[src/rtl/pixel_stream_processor_pkg.sv]
// rtl/pixel_stream_processor_pkg.sv - shared encodings and luma constants for the pixel stream processor
package pixproc_pkg;

  typedef enum logic [2:0] {
    MODE_BYPASS = 3'd0,
    MODE_BRIGHT = 3'd1,
    MODE_INVERT = 3'd2,
    MODE_THRESH = 3'd3,
    MODE_SAT    = 3'd4
  } mode_e;

  typedef enum logic [2:0] {
    ST_IDLE   = 3'd0,
    ST_VSYNC  = 3'd1,
    ST_HBLANK = 3'd2,
    ST_ACTIVE = 3'd3,
    ST_FLUSH  = 3'd4
  } state_e;

  // Weights sum to 256, so luma never exceeds the component range.
  localparam int LUMA_R     = 77;
  localparam int LUMA_G     = 150;
  localparam int LUMA_B     = 29;
  localparam int LUMA_SHIFT = 8;

endpackage

[src/rtl/pixel_stream_processor_if.sv]
// rtl/pixel_stream_processor_if.sv - pixel input stream and display-timing output bundle
interface pixel_stream_processor_if #(
  parameter int DATA_W = 48
);
  logic              in_valid;
  logic              in_ready;
  logic [DATA_W-1:0] in_data;
  logic [DATA_W-1:0] out_data;
  logic              hsync;
  logic              vsync;
  logic              done;

  modport master (
    output in_valid, in_data,
    input  in_ready, out_data, hsync, vsync, done
  );

  modport slave (
    input  in_valid, in_data,
    output in_ready, out_data, hsync, vsync, done
  );
endinterface

[src/rtl/pixel_stream_processor_op_lane.sv]
// rtl/pixel_stream_processor_op_lane.sv - two-stage point operator for one RGB pixel lane
module pixel_op_lane
  import pixproc_pkg::*;
#(
  parameter int PIXEL_WIDTH = 8
) (
  input  logic                         clock,
  input  logic                         reset_n,
  input  logic                         load,
  input  logic                         valid,
  input  logic [2:0]                   mode,
  input  logic signed [PIXEL_WIDTH:0]  bright_val,
  input  logic [PIXEL_WIDTH-1:0]       thresh_val,
  input  logic [2:0]                   sat_gain,
  input  logic [3*PIXEL_WIDTH-1:0]     pix_in,
  output logic [3*PIXEL_WIDTH-1:0]     pix_out
);

  localparam int PW     = PIXEL_WIDTH;
  localparam int SUM_W  = PW + 2;
  localparam int BR_W   = PW + 2;
  localparam int SAT_W  = PW + 5;
  localparam int LUMA_W = PW + 9;
  localparam logic [PW-1:0]           MAX   = {PW{1'b1}};
  localparam logic signed [SAT_W-1:0] MAX_S = SAT_W'((2 ** PW) - 1);

  logic [PW-1:0]           comp_in [3];
  logic [SUM_W-1:0]        sum_c;
  logic [PW-1:0]           y_c;
  logic signed [BR_W-1:0]  br_c [3];

  logic [PW-1:0]           c_q [3];
  logic [SUM_W-1:0]        sum_q;
  logic [PW-1:0]           y_q;
  logic signed [BR_W-1:0]  br_q [3];

  logic [PW-1:0]           avg;
  logic [PW-1:0]           inv_c;
  logic [PW-1:0]           thr_c;
  logic signed [SAT_W-1:0] sat_v [3];
  logic [PW-1:0]           res [3];

  function automatic logic [PW-1:0] clamp_pix(input logic signed [SAT_W-1:0] v);
    if (v < 0) return '0;
    if (v > MAX_S) return MAX;
    return v[PW-1:0];
  endfunction

  // Index 0 is R (most significant field), 2 is B.
  assign comp_in[0] = pix_in[3*PW-1 -: PW];
  assign comp_in[1] = pix_in[2*PW-1 -: PW];
  assign comp_in[2] = pix_in[PW-1 -: PW];

  always_comb begin
    sum_c = SUM_W'(comp_in[0]) + SUM_W'(comp_in[1]) + SUM_W'(comp_in[2]);
    y_c   = PW'((LUMA_W'(LUMA_R) * LUMA_W'(comp_in[0])
               + LUMA_W'(LUMA_G) * LUMA_W'(comp_in[1])
               + LUMA_W'(LUMA_B) * LUMA_W'(comp_in[2])) >> LUMA_SHIFT);
    for (int i = 0; i < 3; i++) begin
      br_c[i] = $signed({2'b00, comp_in[i]}) + $signed({bright_val[PW], bright_val});
    end
  end

  always_ff @(posedge clock) begin
    if (!reset_n) begin
      sum_q <= '0;
      y_q   <= '0;
      for (int i = 0; i < 3; i++) begin
        c_q[i]  <= '0;
        br_q[i] <= '0;
      end
    end else if (load) begin
      sum_q <= sum_c;
      y_q   <= y_c;
      for (int i = 0; i < 3; i++) begin
        c_q[i]  <= comp_in[i];
        br_q[i] <= br_c[i];
      end
    end
  end

  always_comb begin
    avg   = PW'(sum_q / SUM_W'(3));
    inv_c = MAX - avg;
    thr_c = (avg > thresh_val) ? MAX : '0;
    for (int i = 0; i < 3; i++) begin
      sat_v[i] = $signed({{(SAT_W-PW){1'b0}}, y_q})
               + ($signed({{(SAT_W-PW){1'b0}}, c_q[i]}) - $signed({{(SAT_W-PW){1'b0}}, y_q}))
               * $signed({{(SAT_W-3){1'b0}}, sat_gain});
      res[i] = c_q[i];
      case (mode)
        MODE_BRIGHT: res[i] = clamp_pix({{(SAT_W-BR_W){br_q[i][BR_W-1]}}, br_q[i]});
        MODE_INVERT: res[i] = inv_c;
        MODE_THRESH: res[i] = thr_c;
        MODE_SAT:    res[i] = clamp_pix(sat_v[i]);
        default:     res[i] = c_q[i];
      endcase
    end
  end

  // Output is forced to zero on empty slots so the data bus is quiet outside hsync.
  always_ff @(posedge clock) begin
    if (!reset_n) begin
      pix_out <= '0;
    end else begin
      pix_out <= valid ? {res[0], res[1], res[2]} : '0;
    end
  end

endmodule

[src/rtl/pixel_stream_processor.sv]
// rtl/pixel_stream_processor.sv - frame sequencer, handshake and lane array for the pixel stream processor
module pixel_stream_processor
  import pixproc_pkg::*;
#(
  parameter int IMAGE_WIDTH  = 384,
  parameter int IMAGE_HEIGHT = 256,
  parameter int LANES        = 2,
  parameter int PIXEL_WIDTH  = 8,
  parameter int VSYNC_LEN    = 100,
  parameter int HBLANK_LEN   = 160
) (
  input  logic                        clock,
  input  logic                        reset_n,
  input  logic                        start,
  input  logic [2:0]                  mode,
  input  logic signed [PIXEL_WIDTH:0] bright_val,
  input  logic [PIXEL_WIDTH-1:0]      thresh_val,
  input  logic [2:0]                  sat_gain,
  pixel_stream_processor_if.slave     px,
  output logic                        underflow
);

  localparam int PIX_W   = 3 * PIXEL_WIDTH;
  localparam int COL_W   = $clog2(IMAGE_WIDTH) + 1;
  localparam int ROW_W   = $clog2(IMAGE_HEIGHT) + 1;
  localparam int TMR_LIM = (VSYNC_LEN > HBLANK_LEN) ? VSYNC_LEN : HBLANK_LEN;
  localparam int TMR_W   = $clog2(TMR_LIM) + 1;
  localparam logic [COL_W-1:0] LAST_COL = COL_W'(IMAGE_WIDTH - LANES);
  localparam logic [ROW_W-1:0] LAST_ROW = ROW_W'(IMAGE_HEIGHT - 1);

  state_e                      state;
  logic [COL_W-1:0]            col;
  logic [ROW_W-1:0]            row;
  logic [TMR_W-1:0]            tmr;
  logic [2:0]                  cfg_mode;
  logic signed [PIXEL_WIDTH:0] cfg_bright;
  logic [PIXEL_WIDTH-1:0]      cfg_thresh;
  logic [2:0]                  cfg_gain;
  logic                        in_ready_q;
  logic                        vsync_q;
  logic                        done_q;
  logic                        underflow_q;
  logic                        s1_valid;
  logic                        s2_valid;
  logic                        accept;
  logic [LANES*PIX_W-1:0]      lane_out;

  assign accept = in_ready_q & px.in_valid;

  always_ff @(posedge clock) begin
    if (!reset_n) begin
      state       <= ST_IDLE;
      col         <= '0;
      row         <= '0;
      tmr         <= '0;
      cfg_mode    <= '0;
      cfg_bright  <= '0;
      cfg_thresh  <= '0;
      cfg_gain    <= '0;
      in_ready_q  <= 1'b0;
      vsync_q     <= 1'b0;
      done_q      <= 1'b0;
      underflow_q <= 1'b0;
      s1_valid    <= 1'b0;
      s2_valid    <= 1'b0;
    end else begin
      done_q   <= 1'b0;
      s1_valid <= accept;
      s2_valid <= s1_valid;
      case (state)
        ST_IDLE: begin
          if (start) begin
            state       <= ST_VSYNC;
            vsync_q     <= 1'b1;
            tmr         <= '0;
            col         <= '0;
            row         <= '0;
            underflow_q <= 1'b0;
            cfg_mode    <= mode;
            cfg_bright  <= bright_val;
            cfg_thresh  <= thresh_val;
            cfg_gain    <= sat_gain;
          end
        end
        ST_VSYNC: begin
          if (tmr == TMR_W'(VSYNC_LEN - 1)) begin
            vsync_q <= 1'b0;
            tmr     <= '0;
            state   <= ST_HBLANK;
          end else begin
            tmr <= tmr + 1'b1;
          end
        end
        ST_HBLANK: begin
          if (tmr == TMR_W'(HBLANK_LEN - 1)) begin
            tmr        <= '0;
            in_ready_q <= 1'b1;
            state      <= ST_ACTIVE;
          end else begin
            tmr <= tmr + 1'b1;
          end
        end
        ST_ACTIVE: begin
          if (px.in_valid) begin
            if (col == LAST_COL) begin
              col        <= '0;
              in_ready_q <= 1'b0;
              if (row == LAST_ROW) begin
                row   <= '0;
                state <= ST_FLUSH;
              end else begin
                row   <= row + 1'b1;
                state <= ST_HBLANK;
              end
            end else begin
              col <= col + COL_W'(LANES);
            end
          end else begin
            underflow_q <= 1'b1;
          end
        end
        ST_FLUSH: begin
          // Stage 1 empty means the last beat leaves stage 2 on this edge.
          if (!s1_valid) begin
            done_q <= 1'b1;
            state  <= ST_IDLE;
          end
        end
        default: state <= ST_IDLE;
      endcase
    end
  end

  for (genvar k = 0; k < LANES; k++) begin : g_lane
    pixel_op_lane #(
      .PIXEL_WIDTH (PIXEL_WIDTH)
    ) u_lane (
      .clock      (clock),
      .reset_n    (reset_n),
      .load       (accept),
      .valid      (s1_valid),
      .mode       (cfg_mode),
      .bright_val (cfg_bright),
      .thresh_val (cfg_thresh),
      .sat_gain   (cfg_gain),
      .pix_in     (px.in_data[PIX_W*k +: PIX_W]),
      .pix_out    (lane_out[PIX_W*k +: PIX_W])
    );
  end

  assign px.in_ready = in_ready_q;
  assign px.out_data = lane_out;
  assign px.hsync    = s2_valid;
  assign px.vsync    = vsync_q;
  assign px.done     = done_q;
  assign underflow   = underflow_q;

endmodule

[src/flat_wrapper.sv]
// flat-port wrapper written by rule: the top's interface ports become plain ports
module pixel_stream_processor_flat import pixproc_pkg::*;
#(
  parameter int IMAGE_WIDTH  = 384,
  parameter int IMAGE_HEIGHT = 256,
  parameter int LANES        = 2,
  parameter int PIXEL_WIDTH  = 8,
  parameter int VSYNC_LEN    = 100,
  parameter int HBLANK_LEN   = 160
)
  (clock, reset_n, start, mode, bright_val, thresh_val, sat_gain, underflow, px_in_valid, px_in_data, px_in_ready, px_out_data, px_hsync, px_vsync, px_done);
  pixel_stream_processor_if #(.DATA_W((LANES * 3 * (8)))) px_i ();
  input  logic clock;
  input  logic reset_n;
  input  logic start;
  input  logic [2:0] mode;
  input  logic signed [PIXEL_WIDTH:0] bright_val;
  input  logic [PIXEL_WIDTH-1:0] thresh_val;
  input  logic [2:0] sat_gain;
  output logic underflow;
  input wire logic [$bits(px_i.in_valid)-1:0] px_in_valid;
  input wire logic [$bits(px_i.in_data)-1:0] px_in_data;
  output wire logic [$bits(px_i.in_ready)-1:0] px_in_ready;
  output wire logic [$bits(px_i.out_data)-1:0] px_out_data;
  output wire logic [$bits(px_i.hsync)-1:0] px_hsync;
  output wire logic [$bits(px_i.vsync)-1:0] px_vsync;
  output wire logic [$bits(px_i.done)-1:0] px_done;
  assign px_i.in_valid = px_in_valid;
  assign px_i.in_data = px_in_data;
  assign px_in_ready = px_i.in_ready;
  assign px_out_data = px_i.out_data;
  assign px_hsync = px_i.hsync;
  assign px_vsync = px_i.vsync;
  assign px_done = px_i.done;
  pixel_stream_processor #(.IMAGE_WIDTH(IMAGE_WIDTH), .IMAGE_HEIGHT(IMAGE_HEIGHT), .LANES(LANES), .PIXEL_WIDTH(PIXEL_WIDTH), .VSYNC_LEN(VSYNC_LEN), .HBLANK_LEN(HBLANK_LEN)) u_core (.clock(clock), .reset_n(reset_n), .start(start), .mode(mode), .bright_val(bright_val), .thresh_val(thresh_val), .sat_gain(sat_gain), .px(px_i), .underflow(underflow));
endmodule
[config.mk]
export PLATFORM = asap7
export DESIGN_NAME = pixel_stream_processor_flat
export DESIGN_NICKNAME = d
export VERILOG_FILES = /design/src/rtl/pixel_stream_processor_pkg.sv /design/src/rtl/pixel_stream_processor_if.sv /design/src/rtl/pixel_stream_processor_op_lane.sv /design/src/rtl/pixel_stream_processor.sv /design/src/flat_wrapper.sv
export SDC_FILE = /design/constraint.sdc
export NUM_CORES = 2
export LEC_CHECK = 0
export BUFFER_PORTS_ARGS = -buffer_cell BUFx2_ASAP7_75t_R
export CAP_MARGIN = 10
export CORE_MARGIN = 2
export CORE_UTILIZATION = 60
export CORNER = TC
export DETAILED_ROUTE_END_ITERATION = 16
export PLACE_DENSITY = 0.79
export SLEW_MARGIN = 20
export SYNTH_ARGS = -nofsm -noshare
export SYNTH_HDL_FRONTEND = slang
export SYNTH_SLANG_ARGS = --single-unit
[constraint.sdc]
# times in ps, capacitances in fF
create_clock -name clock -period 3290 [get_ports clock]
set_clock_uncertainty 15 [all_clocks]
set_input_delay 329 -clock clock [delete_from_list [all_inputs] [get_ports clock]]
set_output_delay 329 -clock clock [all_outputs]
set_load 1 [all_outputs]
* After elaboration in Yosys (flattened, before gate mapping)
Memory sizes are Yosys's and may differ from the RTL's. Cells that the tools add are included.
Cells by class: add/sub/neg operators 31, $mul 12, divide/modulo/power cells 2, magnitude comparators 26, equal/unequal tests 19, multiplexer cells 163, bitwise logic cells 13, reductions and logical operators 15
Operator list (number):
- $mux 8 | 56
- $pmux 8 s4 | 6
- $mux 10 | 9
- $add 9x13->13 | 6
- $gt 13x9->1 const B | 6
- $lt 13x1->1 const B | 6
- $mul 9x4->13 | 6
- $mux 1 | 72
- $add 9x9->10 | 6
- $gt 10x9->1 const B | 6
- $lt 10x1->1 const B | 6
- $mul 7x8->15 const A | 4
- $mux 9 | 6
- $sub 8x8->9 | 6
- $add 15x16->16 | 2
- $add 16x13->16 | 2
- $pmux 9 s3 | 1
- $mul 5x8->13 const A | 2
- $mux 3 | 7
- $add 9x8->10 | 2
- $div 10x2->10 const B | 2
- $pmux 10 s2 | 1
- $add 8x8->9 | 2
- $add 9x1->9 const B | 2
- other kinds (23) | 57
Word-level totals: flip-flop bits (word level) 144, bits in writable memories 108, bits of input ports 75, logic and storage cells 305, memories 4
Memory list:
- u_core.g_lane[0].u_lane.br_q | depth 3, width 10, read ports 3, clocked after memory_dff 0, wr ports 3, line pixel_stream_processor_op_lane.sv:35 | logic signed [BR_W-1:0] br_q [3];
- u_core.g_lane[1].u_lane.br_q | depth 3, width 10, read ports 3, clocked after memory_dff 0, wr ports 3, line pixel_stream_processor_op_lane.sv:35
- u_core.g_lane[0].u_lane.c_q | depth 3, width 8, read ports 3, clocked after memory_dff 0, wr ports 3, line pixel_stream_processor_op_lane.sv:32 | logic [PW-1:0] c_q [3];
- u_core.g_lane[1].u_lane.c_q | depth 3, width 8, read ports 3, clocked after memory_dff 0, wr ports 3, line pixel_stream_processor_op_lane.sv:32

* Longest topological paths before layout
An unclocked memory read counts as a cell.
word-level depth 12, mapped depth 32, gate-level depth less buffers 31

* Hierarchy
From an unflattened synthesis, not the netlist that was laid out.
Unflattened totals: cells, all modules 3810, area total of the unflattened synthesis 454.080 µm²
By module, submodules not included:
- pixel_op_lane at u_core.g_lane[0].u_lane | instances 1, cells an instance 1765, area an instance 209.602 µm², sequential area each 27.994 µm²
- pixel_op_lane at u_core.g_lane[1].u_lane | instances 1, cells an instance 1743, area an instance 205.155 µm², sequential area each 27.994 µm²
- pixel_stream_processor | instances 1, cells an instance 302, area an instance 39.322 µm², sequential area each 17.204 µm²

* Least setup slack after synthesis
OpenSTA, ideal clock, no wires.
path kind input -> register, start point input px_in_data[11], end point register u_core.g_lane[0].u_lane.y_q[6], arrival 1330.4 ps, path slack 1924.1 ps, cell stages on the path 29, cells stage by stage BUFx2 > INVx1 > FAx1 > XNOR2x2 > FAx1 > INVx1 > FAx1 > INVx1 > FAx1 > XOR2x2 > FAx1 > INVx1 > FAx1 > XNOR2x2 > OR3x1 > AO21x1 > OA21x2 > MAJx2 > MAJx2 > INVx1 > FAx1 > MAJx2 > MAJx2 > FAx1 > XNOR2x2 > XNOR2x2 > XNOR2x2 > XNOR2x2 > AO22x1
Between the ends: longest elaborated chain between the ends 3
RTL lines:
- start: declaration | line flat_wrapper.sv:22 | input wire logic [$bits(px_i.in_data)-1:0] px_in_data;
- $mul 7x8->15 | line pixel_stream_processor_op_lane.sv:57 | + LUMA_W'(LUMA_G) * LUMA_W'(comp_in[1])
- $add 15x16->16 | line pixel_stream_processor_op_lane.sv:57
- $add 16x13->16 | line pixel_stream_processor_op_lane.sv:58 | + LUMA_W'(LUMA_B) * LUMA_W'(comp_in[2])) >> LUMA_SHIFT);
- end signal: assignment | line pixel_stream_processor_op_lane.sv:74 | y_q <= y_c;
- end: declaration | line pixel_stream_processor_op_lane.sv:34 | logic [PW-1:0] y_q;
No other way between the ends. A chain may end at the register's enable or synchronous reset.

* Final worst setup path
Same ends and word-level chain as after synthesis.

==> results.yml <==
run_status:
  status: "complete, no violations"
critical_path:
  crit_type: "primary input to flip-flop"
  reg2reg_to: "u_core.g_lane[0].u_lane.pix_out[20]"
  slowest_stage: "FAx1"
  rrSetupSlack_ps: 2220
  rr_worst_depth: 22
  cp-end-kind: "flip-flop"
  startpoint_type: "primary input"
  cp_common_cell: "FAx1"
  r2r-start: "u_core.g_lane[0].u_lane.y_q[0]"
  critPathArrivalTime_ps: 1425
  crit_end: "u_core.g_lane[0].u_lane.y_q[6]"
  crit_path_start: "px_in_data[11]"
  crit_fanout: 14
  required_ps: 3346
  max_stage_delay_ps: 68
clock_network:
  clockBufferDepth: 3
  cts.reportedPaths.clkPinSlew_ps: 19
  cts_tree: "done"
  cts_resized: 0
  root_buffer: "BUFx8"
  htree_levels: 1
  cts_setup_buffers: 0
  cts_sinks: 251
  cts_made_buffers: 17
  hold_buffers: 0
  insertion_delay_ps: 94
cells_and_area:
  area_growth_pct: 1.68
  fin_nets: 3934
  multi_input_area_sq_um: 336
  drive_above_1_share_pct: 36.3
  n_antenna_cell: 0
  seq_area_sq_um: 73.2
  fill_cells: 3901
power_and_ir_drop:
  p_leak_nw: 429
  finalPower_mw: 0.547
  peakVddDrop_uv: 1190
  powerDensity_nw_per_um2: 1200
route:
  vias_per_cell: 8.61
  firstDrtPassIters: 4
  wirelength_mm: 10.4
  vias: 33337
  first_iter_violations: 1053
  remaining_drc_errors: 0
  routed-wl-m4_mm: 1.52
  ant_nets: 0
  wl_m2_mm: 3.45
  wl_per_cell_um: 2.67
  m3_length_mm: 5.09
grt:
  grt_max_degree: 75
  grt-ovfl-total: 0
  grt_first_pass_wirelength_mm: 15.8
  track_usage_pct: 12.1
  first_global_vias: 28777
logic_synthesis:
  ys.flop_type: "DFFHQNx1"
  synth_area_sq_um: 449
  synth-xor-area-share_pct: 13.6
  synthAdderAreaFrac_pct: 15.0
  yosys_register_bits: 251
  synth_compound_area_share_pct: 25.1
  yosysSeqAreaShare_pct: 16.3
  ys.warnings.count: 1
  synth_top_area_share_pct: 16.3
  yosysTopAreaCell: "DFFHQNx1"
  synthCells: 3681
  synth_comb_area_leader: "compound AO/OA/AOI/OAI gates"
  synth_area_per_cell_sq_um: 0.122
  synthArstFlopShare_pct: 0
  synthDistinctLibCells: 53
  synth-simple-area-share_pct: 21.2
  synthesis.nets: 4006
  synth_area_leaders: "DFFHQNx1 (16%), FAx1 (11%), XNOR2x2 (9.0%)"
placement:
  gp_congestion: 0.611
  numPortBuffers: 127
  hpwl_mm: 8.10
run:
  cap_violations: 0
timing:
  timing.fmax_mhz: 731
  final.min_clock_period_ps: 1368
  report.final.slew_viol_count: 0
  max_slew_margin_pct: 21.9
  min_period_over_period_pct: 41.6
  setup_tns_ps: 0
  hold_viol: 0
  tightestPinTransition_ps: 250
  rsz0062_at_grt: "false"
  setup_viol: 0
floorplan:
  core-area_sq_um: 736
  die-width_um: 31.4
  rows: 100
  start_util_pct: 61.0
  pin_count: 128
  dieArea_sq_um: 983
  die_y_um: 31.4
hold_path:
  hold_class: "flip-flop to flip-flop"
[synth_stat cells, drive strengths merged (125+ instances only)]
| master | n |
|---|---|
| AND2 | 190 |
| AND3 | 135 |
| AO21 | 172 |
| BUF | 233 |
| DFFHQN | 251 |
| FA | 250 |
| INV | 477 |
| MAJ | 125 |
| NAND2 | 200 |
| NOR2 | 125 |
| OA21 | 151 |
| OR3 | 179 |
| XNOR2 | 253 |
| XOR2 | 128 |
[final cells by class]
cell class	count	share of cell area [%]
clock buffers	23	1.32
clock inverters	7	0.265
inverters	477	4.67
multi-input cells	2720	73.7
flip-flops and latches	251	16.0
well taps	251	1.60
repair buffers	142	2.44
[worst min path at each step]
| stage | start | to | slack [ps] | cells after the start |
|---|---|---|---|---|
| after floorplan | u_core.g_lane[1].u_lane.br_q[0][20] | u_core.g_lane[1].u_lane.br_q[0][20] | 35 | 1 |
| after global placement | u_core.g_lane[1].u_lane.br_q[0][20] | u_core.g_lane[1].u_lane.br_q[0][20] | 37 | 1 |
| after detailed placement | u_core.g_lane[1].u_lane.br_q[0][20] | u_core.g_lane[1].u_lane.br_q[0][20] | 37 | 1 |
| after CTS | u_core.g_lane[1].u_lane.br_q[0][20] | u_core.g_lane[1].u_lane.br_q[0][20] | 37 | 1 |
| after global routing | u_core.g_lane[1].u_lane.br_q[0][20] | u_core.g_lane[1].u_lane.br_q[0][20] | 38 | 1 |
| final | u_core.g_lane[1].u_lane.br_q[0][20] | u_core.g_lane[1].u_lane.br_q[0][20] | 37 | 1 |
[registers in the layout, indices dropped and copies added, names as in the netlist, 8 cells and up]
| signal | flops |
|---|---|
| u_core.cfg_bright | 9 |
| u_core.cfg_thresh | 8 |
| u_core.col | 9 |
| u_core.g_lane.u_lane.br_q | 60 |
| u_core.g_lane.u_lane.c_q | 48 |
| u_core.g_lane.u_lane.pix_out | 48 |
| u_core.g_lane.u_lane.sum_q | 20 |
| u_core.g_lane.u_lane.y_q | 16 |
| u_core.row | 9 |
| u_core.tmr | 9 |
[critical path: cells and delay by family]
| kind | cells | cell delay [ps] |
|---|---|---|
| AO/OA/AOI/OAI | 3 | 73 |
| XOR/XNOR | 7 | 274 |
| adder cells (fa/ha/maj) | 12 | 545 |
| buffers and inverters | 6 | 166 |
| AND/OR/NAND/NOR | 1 | 29 |
[power by group]
part / leakage [nW] / total [mW] / switching [mW] / internal [mW]
combinational: 364 / 0.365 / 0.186 / 0.178
sequential: 55.3 / 0.106 / 0.00988 / 0.0962
clock: 10.3 / 0.0759 / 0.0362 / 0.0397
[stage by stage]
step           utilization [%]  hold WS (ps)  setup WS, ps  area (sq um)  instances
5_1_grt                   62.0          37.8          1891           457       3871
6_report                  62.0          37.5          1922           457       3871
3_3_place_gp              60.9          36.9          1862           449       3837
2_1_floorplan                -          35.4          1924           449       3681
3_5_place_dp              60.9          37.0          1837           449       3837
4_1_cts                   61.9          37.0          1932           456       3867
[layout by cell type, fill, tap and decap left out, drive strengths merged, types with 85 or more instances in the layout]
master	Yosys	final
NOR2	125	125
BUF	233	165
AND2	190	190
DFFHQN	251	251
XNOR2	253	253
AO21	172	172
MAJ	125	125
INV	477	482
OA211	85	85
XOR2	128	128
NAND2	200	200
FA	250	250
OR2	99	99
OR3	179	179
AO22	118	118
OA21	151	151
AND3	135	135
[kinds of logic after synthesis]
kind of cell,count (synthesis)
adder cells (fa/ha/maj),375
flip-flops,251
XOR/XNOR,381
buffers and inverters,710
AO/OA/AOI/OAI,913
AND/OR/NAND/NOR,1051
[per-layer routing]
metal	vias to the layer above	GRT usage (%)	share of wire, %
M7	-	0	0
M6	0	0	0.058
M5	6	2.04	2.7
M4	238	2.76	15
M3	2647	24.6	49
M2	18549	29.2	33
M1	11897	-	-
Power figures use the tool's default switching activity.
